**config.mk**
```make
export PLATFORM = asap7
export DESIGN_NAME = flag_capture_unit
export DESIGN_NICKNAME = d
export VERILOG_FILES = /design/src/rtl/flag_capture_unit.sv
export SDC_FILE = /design/constraint.sdc
export NUM_CORES = 1
export LEC_CHECK = 0
export BUFFER_PORTS_ARGS = -buffer_cell BUFx4_ASAP7_75t_R
export CORE_MARGIN = 1.5
export CORE_UTILIZATION = 46
export CORNER = BC
export CTS_BUF_LIST = BUFx4_ASAP7_75t_R BUFx8_ASAP7_75t_R
export CTS_CLUSTER_SIZE = 14
export DETAILED_ROUTE_END_ITERATION = 6
export GPL_TIMING_DRIVEN = 1
export PLACE_DENSITY_LB_ADDON = 0.3
export SETUP_SLACK_MARGIN = 40.0
export SLEW_MARGIN = 20
export SYNTH_ARGS = -nofsm -noshare
export SYNTH_HDL_FRONTEND = slang
export SYNTH_SLANG_ARGS = --single-unit
```
**constraint.sdc**
```tcl
# times in ps, capacitances in fF
create_clock -name clk -period 140 [get_ports clk]
set_clock_uncertainty 20 [all_clocks]
set_input_delay 28 -clock clk [delete_from_list [all_inputs] [get_ports clk]]
set_output_delay 28 -clock clk [all_outputs]
set_load 3 [all_outputs]
```
**src/rtl/flag_capture_unit.sv**
```systemverilog
// Flag capture with sticky accumulation, IRQ request/acknowledge FSM and optional per-flag event counters.
// Define FLAG_CAPTURE_COUNTERS_EN to build the four saturating counters behind cnt_out.
module flag_capture_unit #(
    parameter int unsigned CNT_W = 8
) (
    input  logic             clk,
    input  logic             reset,
    input  logic [3:0]       flag_in,
    input  logic             flag_valid,
    input  logic [3:0]       irq_mask,
    input  logic             irq_ack,
    input  logic             clr,
    input  logic [1:0]       rd_sel,
    output logic [3:0]       flag_q,
    output logic [3:0]       flag_sticky,
    output logic             irq,
    output logic [CNT_W-1:0] cnt_out
);

    localparam int unsigned FLAG_W = 4;

    typedef enum logic [1:0] {
        ST_IDLE = 2'd0,
        ST_PEND = 2'd1,
        ST_HOLD = 2'd2
    } state_e;

    state_e            state_q, state_d;
    logic [FLAG_W-1:0] flag_cap_q, flag_cap_d;
    logic [FLAG_W-1:0] sticky_q, sticky_d;
    logic              irq_q, irq_d;
    logic [FLAG_W-1:0] set_bits;
    logic [FLAG_W-1:0] clear_bits;
    logic              ack_accept;
    logic              masked_pend;

    assign masked_pend = |(sticky_q & irq_mask);

    // IRQ handshake; only an ack seen in PEND clears the masked sticky bits
    always_comb begin
        state_d    = state_q;
        ack_accept = 1'b0;
        case (state_q)
            ST_IDLE: begin
                if (masked_pend) begin
                    state_d = ST_PEND;
                end
            end
            ST_PEND: begin
                if (irq_ack) begin
                    state_d    = ST_HOLD;
                    ack_accept = 1'b1;
                end else if (!masked_pend) begin
                    state_d = ST_IDLE;
                end
            end
            ST_HOLD: begin
                if (!irq_ack) begin
                    state_d = ST_IDLE;
                end
            end
            default: state_d = ST_IDLE;
        endcase
    end

    // Incoming set bits are OR'ed last so they win over any same-cycle clear
    always_comb begin
        set_bits   = flag_valid ? flag_in : '0;
        clear_bits = clr ? '1 : (ack_accept ? irq_mask : '0);
        sticky_d   = (sticky_q & ~clear_bits) | set_bits;
        flag_cap_d = flag_valid ? flag_in : flag_cap_q;
        irq_d      = (state_d == ST_PEND);
    end

    always_ff @(posedge clk) begin
        if (reset) begin
            state_q    <= ST_IDLE;
            flag_cap_q <= '0;
            sticky_q   <= '0;
            irq_q      <= 1'b0;
        end else begin
            state_q    <= state_d;
            flag_cap_q <= flag_cap_d;
            sticky_q   <= sticky_d;
            irq_q      <= irq_d;
        end
    end

    assign flag_q      = flag_cap_q;
    assign flag_sticky = sticky_q;
    assign irq         = irq_q;

`ifdef FLAG_CAPTURE_COUNTERS_EN
    localparam logic [CNT_W-1:0] CNT_MAX = '1;

    logic [CNT_W-1:0] cnt_q [FLAG_W];
    logic [CNT_W-1:0] cnt_d [FLAG_W];

    // Saturating event counters; clr reloads with this cycle's event so none is lost
    always_comb begin
        for (int i = 0; i < int'(FLAG_W); i++) begin
            cnt_d[i] = cnt_q[i];
            if (clr) begin
                cnt_d[i] = CNT_W'(flag_valid & flag_in[i]);
            end else if (flag_valid && flag_in[i] && (cnt_q[i] != CNT_MAX)) begin
                cnt_d[i] = cnt_q[i] + CNT_W'(1);
            end
        end
    end

    always_ff @(posedge clk) begin
        if (reset) begin
            for (int i = 0; i < int'(FLAG_W); i++) begin
                cnt_q[i] <= '0;
            end
        end else begin
            for (int i = 0; i < int'(FLAG_W); i++) begin
                cnt_q[i] <= cnt_d[i];
            end
        end
    end

    assign cnt_out = cnt_q[rd_sel];
`else
    logic unused_rd_sel;

    assign unused_rd_sel = ^rd_sel;
    assign cnt_out       = '0;
`endif

endmodule

```
==> metrics.cfg, run 1 <==
[die]
die_area_sq_um = 50.0
die_h_um = 7.07
ios = 32
initial_core_util_pct = 49.8
chipWidth_um = 7.07
core_sq_um = 15.3
placementRows = 14

[worst_hold_path]
whs_path_depth = 3
hp-start = clr
min_to = flag_sticky[1]$_SDFF_PP0_
hold_class = input pin to flip-flop

[status]
violations = setup timing
outcome = finished with violations

[drt]
route.vias.total = 583
antenna_left = 0
viasPerCell = 4.98
m4_length_um = 14
dr.first_iter.drc_count = 8
top_layer_used = M5
drt-m2-wl_um = 61
drt-pass1-iter-count = 2
avgRoutedWirePerCell_um = 1.48
wl_m3_um = 81
drc = 0
routed_wl_um = 173

[global_route]
grt_pass1_wl_um = 273
grt_usage_pct = 4.40
grt_pass1_vias = 633
grt-ovfl-total = 0
grt_max_degree = 9

[placement]
dp_hpwl_um = 142
dp_slack_ps = -1.77
placed_area_sq_um = 10.9
port_buffers = 21
place_congestion = 0.498

[pwr]
leakage_nw = 6.78
peakVddDrop_v = 0.00926
p_per_area_nw_per_um2 = 26600

[critical_path]
required_ps = 92
rr_endpoint = flag_sticky[1]$_SDFF_PP0_
r2r_slack_ps = -0.6
arrival_ps = 106
r2r_start = irq$_SDFF_PP0_
critPathMaxFanout = 3
endpoint_kind = output pin
ff2ff_path_depth = 5
startpoint_type = flip-flop
crit_type = flip-flop to output pin

[yosys]
netlist_instances = 62
synth_warnings = 1
synth_seq_cells = 10
syn-cell-area_sq_um = 7.63
ys_types = 16
synth.avg_cell_area_sq_um = 0.123
yosysSeqAreaShare_pct = 38.2

[sta]
finalCritPeriodShare_pct = 110
slew_viol_final = 0
tightest_slew_ps = 30.9
whs_ps = 2.44
rsz0062_at_grt = true
hold_viol = 0
period_minus_slack_ps = 154
layout_setup_ws_ps = -13.7
setup_viol = 10
timing.slew.headroom_pct = 90.3
fmax_mhz = 6510

[cells_and_area]
area.growth.synth_to_final_pct = 56.8
stdcell_area_sq_um = 12.0
drive_above_1_share_pct = 53.9
antenna_cells = 0
layout_commonest_cell = BUFx4
nets = 105
most-common-layout-cells = 15 x BUFx4, 10 x INVx1, 9 x OA21x2, 9 x DFFHQNx1

[clock_tree]
cts_buffer_depth = 2
clk_latency_ps = 36
cts_num_sinks = 10
cts_tree = built
htreeDepth = 1
path_clk_slew_ps = 12
cts_root_buffer = BUFx4
cts_buffers = 3

[flow_run]
drv_cap = 0

==> synthesized netlist by cell type <==
master    number  area, sq um
BUFx6f         1        0.146
OA21x2         9        0.919
INVx1         10        0.437
NOR2x1         4        0.350
BUFx3          1       0.0875
TIELOx1        1       0.0437
OA211x2        1        0.117
XOR2x2         1        0.160
BUFx2          8        0.583
AO22x1         2        0.262
NOR3x1         4        0.642
DFFHQNx1      10         2.92
INVx2          1       0.0583
NAND2x1        4        0.350
AND3x1         1       0.0875
AND5x1         4        0.467
==> timing repair <==
item	in CTS	in global routing
cloned	0	0
resized for setup	10	2
setup buffers	1	1
setup endpoints to repair	15	15
hold buffers	2	0
pin swaps	0	1
hold endpoints to repair	1	0
==> layout make-up <==
cell class	count	area [sq um]
repair buffers	26	2.77
clock buffers	4	0.481
fillers	86	3.35
tie cells	8	0.350
well taps	28	0.816
inverters	11	0.496
flip-flops and latches	10	2.93
multi-input cells	30	4.11
==> how the worst max path moves through the flow <==
stage / from / end / slack [ps] / cells past startpoint
finish: irq$_SDFF_PP0_ / irq / -14 / 2
global route: irq$_SDFF_PP0_ / irq / -17 / 2
CTS: irq$_SDFF_PP0_ / irq / -13 / 2
detailed placement: flag_valid / flag_sticky[1]$_SDFF_PP0_ / -2 / 4
global placement: flag_valid / flag_sticky[1]$_SDFF_PP0_ / -0.8 / 4
floorplan: irq$_SDFF_PP0_ / flag_sticky[1]$_SDFF_PP0_ / 12 / 3
==> metrics by stage <==
stage               TNS (ps)  util, %  power (W)  instances
floorplan                  0        -   0.000172         69
global placement       -1.05     71.4   0.000191        109
detailed placement     -2.63     71.4   0.000192        109
CTS                    -78.8     77.1   0.000317        116
global route            -116     78.1   0.000326        117
finish                 -81.0     78.1   0.000318        117
==> report_power, final <==
| part | internal (W) | switching (W) |
|---|---|---|
| Sequential | 0.000115 | 0.00000458 |
| Clock | 0.0000828 | 0.0000393 |
| Combinational | 0.0000398 | 0.0000361 |
==> worst max-delay path, stage by stage, from the launching register on <==
cell and delay [ps]:
DFFHQNx1 44, INVx2 11, BUFx6f 14
==> logic make-up (layout without fill, tap and decap cells) <==
logic type,Yosys count,count (layout),synth area share (%)
compound gates,12,12,17.0
flops,10,10,38.2
buf+inv,21,41,17.2
xor+xnor,1,1,2.10
simple gates,17,17,24.9
other cells,1,8,0.574
==> state kept, by name, summed over array words and instances (netlist names) <==
register and flops:
flag_q 4, flag_sticky 4, irq 1, state_q 1
==> metal layers <==
metal | track usage, % | vias to the layer above
M1 | - | 241
M2 | 7.33 | 286
M3 | 8.69 | 35
M4 | 3.00 | 21
M5 | 2.71 | 0
M6 | 0 | 0
M7 | 0 | -
Power figures use the tool's default switching activity.
==> inputs of run 2 (changes only) <==
Settings changed: CELL_PAD_IN_SITES_DETAIL_PLACEMENT set to 0, CELL_PAD_IN_SITES_GLOBAL_PLACEMENT set to 1, CORE_MARGIN 1.5 to unset, CORE_UTILIZATION 46 to 34.
==> run 2 against run 1 <==
The run still ends with setup timing unresolved. Non-clock buffer count is 1 higher. Clock-buffer cell count unchanged. First-iteration DRC count decreased by 25%. Critical endpoint is now flag_sticky[2]. Highest routed layer unchanged. Largest power group is now registers.
==> metrics.cfg, run 2 (synthesized netlist as in run 1, its figures left out) <==
[critical_path]
crit_type = flip-flop to output pin
startpoint_type = flip-flop
required_ps = 92
endpoint_kind = output pin
path_cells = INVx1 > BUFx4f
arrival_ps = 102
critical-path-slowest-cell = DFFHQNx1
critPathMaxStageDelay_ps = 40
crit_family = flip-flops
critPathMaxFanout = 2
critPathBufInv = 2

[drt]
antenna_left = 0
wl_m3_um = 64
routed_wl_um = 150
drc = 0
avgRoutedWirePerCell_um = 1.21
route.vias.total = 595
drt-m2-wl_um = 51
m4_length_um = 16
viasPerCell = 4.80
drt-pass1-iter-count = 2
dr.first_iter.drc_count = 6

[pwr]
pwr-share-clk_pct = 34.8
swShare_pct = 25.8
p_per_area_nw_per_um2 = 24800
power_w = 0.000303
p_switching_w = 0.0000783
cellInternalPower_w = 0.000225
leakage_nw = 7.00
comb_power_share_pct = 25.7
seq_power_share_pct = 39.5
peakVddDrop_v = 0.00862

[worst_hold_path]
hold_class = input pin to flip-flop

[sta]
rsz0062_at_grt = true
setup_viol = 9
tightest_slew_ps = 31.5
slew_viol_final = 0
finalCritPeriodShare_pct = 107
timing.slew.headroom_pct = 90.2
period_minus_slack_ps = 150
fmax_mhz = 6650
whs_ps = 2.82
layout_setup_ws_ps = -10.4
hold_viol = 0

[cells_and_area]
final_cells = 124
fin_util_pct = 56.6
nets = 106
antenna_cells = 0
drive_above_1_share_pct = 54.4
layout_commonest_cell = BUFx4
area.growth.synth_to_final_pct = 60.0
most-common-layout-cells = 16 x BUFx4, 10 x INVx1, 9 x OA21x2, 9 x DFFHQNx1

[die]
die_h_um = 6.74
initial_core_util_pct = 35.4
ios = 32
core_sq_um = 21.6
placementRows = 17
chipWidth_um = 6.74
die_area_sq_um = 45.4

[placement]
port_buffers = 21
dp.cells = 115
place_congestion = 0.485
dp_hpwl_um = 127
dp_slack_ps = -1.92

[global_route]
grt_pass1_vias = 621
grt_max_degree = 9
grt_pass1_wl_um = 241
grt_usage_pct = 4.47
grt-ovfl-total = 0

[clock_tree]
cts_buffer_depth = 2
path_clk_slew_ps = 12
cts_tree = built
clk_latency_ps = 36
cts_root_buffer = BUFx4
cts_buffers = 3
htreeDepth = 1
cts_num_sinks = 10

[status]
outcome = finished with violations
violations = setup timing

[flow_run]
drv_cap = 0

[run 2: per-layer routing]
layer / share of wire (%) / track usage [%]
M7: 0 / 0
M6: 0 / 0
M5: 12 / 2.89
M4: 11 / 4.18
M3: 43 / 8.06
M2: 34 / 7.24
[run 2: stage by stage]
step	TNS, ps	instance area [sq um]
CTS	-70.9	12.0
finish	-68.6	12.2
global route	-97.3	12.2
detailed placement	-2.66	11.1
global placement	-1.13	11.1
floorplan	0	8.88
[run 2: worst paths after layout]
path,startpoint,endpoint,slack (ps),cells past startpoint
max,flag_sticky[2]$_SDFF_PP0_,flag_sticky[2],-10,2
min,clr,flag_sticky[2]$_SDFF_PP0_,3,3
max reg2reg,irq$_SDFF_PP0_,state_q[1]$_SDFF_PP0_,5,4
min reg2reg,flag_q[0]$_SDFFE_PP0P_,flag_q[0]$_SDFFE_PP0P_,28,2
[run 2: cell type report]
cell class                 instances  area, sq um
clock buffer                       4        0.408
fill                             136         9.36
inverter                          11        0.496
multi-input combinational         30         4.11
sequential                        10         2.93
tap                               34        0.991
tie                                8        0.350
timing repair buffer              27         2.92
[run 2: tightest hold or removal path, delay by kind of cell]
family	cells	cell delay (ps)
AND/OR/NAND/NOR	1	10
AO/OA/AOI/OAI	1	16
buffers and inverters	1	16
[run 2: repair_timing]
item                       CTS  global route
resized for setup           11             2
hold buffers                 2             0
setup buffers                2             1
pin swaps                    1             2
hold endpoints to repair     1             0
setup endpoints to repair   15            15
[run 2: power by group through the flow]
stage	Sequential, W	Combinational (W)	Clock, W
after floorplan	0.000122	0.0000500	0
after global placement	0.000123	0.0000689	0
after detailed placement	0.000123	0.0000690	0
after CTS	0.000120	0.0000754	0.000106
after global routing	0.000120	0.0000807	0.000110
final	0.000120	0.0000779	0.000105
==> inputs of run 3 (changes only) <==
==> constraint.sdc (replaced) <==
# times in ps, capacitances in fF
create_clock -name clk -period 140 [get_ports clk]
set_clock_uncertainty 20 [all_clocks]
set_input_delay 14 -clock clk [delete_from_list [all_inputs] [get_ports clk]]
set_output_delay 14 -clock clk [all_outputs]
set_load 3 [all_outputs]
==> run 3 against run 2 <==
The flow now finishes without violations. Global-route usage up 0.92 points. Total power is 7.2% higher. Register-to-register slack improved by 9.7 ps. Wire length increased by 8.0%.
==> metrics.cfg, run 3 (synthesized netlist as in run 1, its figures left out) <==
[die]
die_area_sq_um = 45.4
chipWidth_um = 6.74
initial_core_util_pct = 35.4
die_h_um = 6.74
ios = 32
core_sq_um = 21.6
placementRows = 17

[clock_tree]
path_clk_slew_ps = 11
cts_num_sinks = 10
cts_buffers = 3
cts_buffer_depth = 2
cts_tree = built
htreeDepth = 1
cts_root_buffer = BUFx4
clk_latency_ps = 35

[critical_path]
startpoint_type = flip-flop
arrival_ps = 102
endpoint_kind = output pin
required_ps = 106
crit_type = flip-flop to output pin
critPathMaxFanout = 2

[global_route]
grt-ovfl-total = 0
grt_pass1_vias = 744
grt_usage_pct = 5.39
grt_pass1_wl_um = 283
grt_max_degree = 9

[drt]
dr.first_iter.drc_count = 5
avgRoutedWirePerCell_um = 1.18
drt-pass1-iter-count = 2
drc = 0
viasPerCell = 4.80
routed_wl_um = 162
route.vias.total = 658
antenna_left = 0

[placement]
place_congestion = 0.481
port_buffers = 21
dp_hpwl_um = 130

[sta]
slew_viol_final = 0
setup_viol = 0
finalCritPeriodShare_pct = 97.3
fmax_mhz = 7340
period_minus_slack_ps = 136
hold_viol = 0
whs_ps = 0.380
tightest_slew_ps = 27.1
fin_tns_setup_ps = 0
rsz0062_at_grt = true
timing.slew.headroom_pct = 91.5

[pwr]
leakage_nw = 7.66
p_per_area_nw_per_um2 = 24700
peakVddDrop_v = 0.00848

[cells_and_area]
drive_above_1_share_pct = 59.2
layout_commonest_cell = BUFx4
antenna_cells = 0
area.growth.synth_to_final_pct = 72.5
most-common-layout-cells = 15 x BUFx4, 14 x BUFx2, 10 x INVx1
nets = 119

[worst_hold_path]
hold_class = input pin to flip-flop

[status]
outcome = finished clean

[flow_run]
drv_cap = 0

==> run 3: stage by stage <==
stage               instances  power [W]  worst slack (ps)  util [%]  area (sq um)
global route              137   0.000334            0.0804      61.0          13.2
finish                    137   0.000325              3.79      61.0          13.2
global placement          115   0.000191              10.6      51.3          11.1
detailed placement        115   0.000191              9.10      51.3          11.1
CTS                       137   0.000325              3.89      60.9          13.1
floorplan                  69   0.000170              12.3         -          8.65
==> run 3: layout make-up <==
| cell class | instances | area [sq um] |
|---|---|---|
| clock buffer | 4 | 0.481 |
| tap | 34 | 0.991 |
| tie | 8 | 0.350 |
| multi-input combinational | 30 | 4.05 |
| fill | 124 | 8.41 |
| inverter | 11 | 0.496 |
| timing repair buffer | 40 | 3.85 |
| sequential | 10 | 2.93 |
==> run 3: power by group <==
group,internal (W),switching (W)
combinational,0.0000459,0.0000377
clock,0.0000828,0.0000390
sequential,0.000115,0.00000398
==> run 3: worst paths after layout <==
kind | cells after the start | slack, ps | end | start
worst min register to register | 2 | 28 | flag_q[0]$_SDFFE_PP0P_ | flag_q[0]$_SDFFE_PP0P_
worst max-delay path | 2 | 4 | flag_sticky[3] | flag_sticky[3]$_SDFF_PP0_
worst max register to register | 4 | 15 | flag_sticky[2]$_SDFF_PP0_ | irq$_SDFF_PP0_
worst min-delay path | 4 | 0.4 | flag_sticky[3]$_SDFF_PP0_ | clr
==> run 3: worst max-delay path, cell delays in order, from the launching register on <==
cell and delay [ps]:
DFFHQNx1 40, INVx1 10, BUFx4f 16
==> run 3: repair_timing <==
item	CTS	global route
pin swaps	1	1
endpoints found under the setup margin	15	15
hold endpoints to repair	10	0
setup buffers	4	0
hold buffers	14	0
gates resized for setup	10	1
==> run 3: metal layers <==
metal	GRT usage (%)	wire, um
M3	9.89	71
M6	0	0
M5	4.08	18
M4	3.89	16
M7	0	0
M2	9.03	56
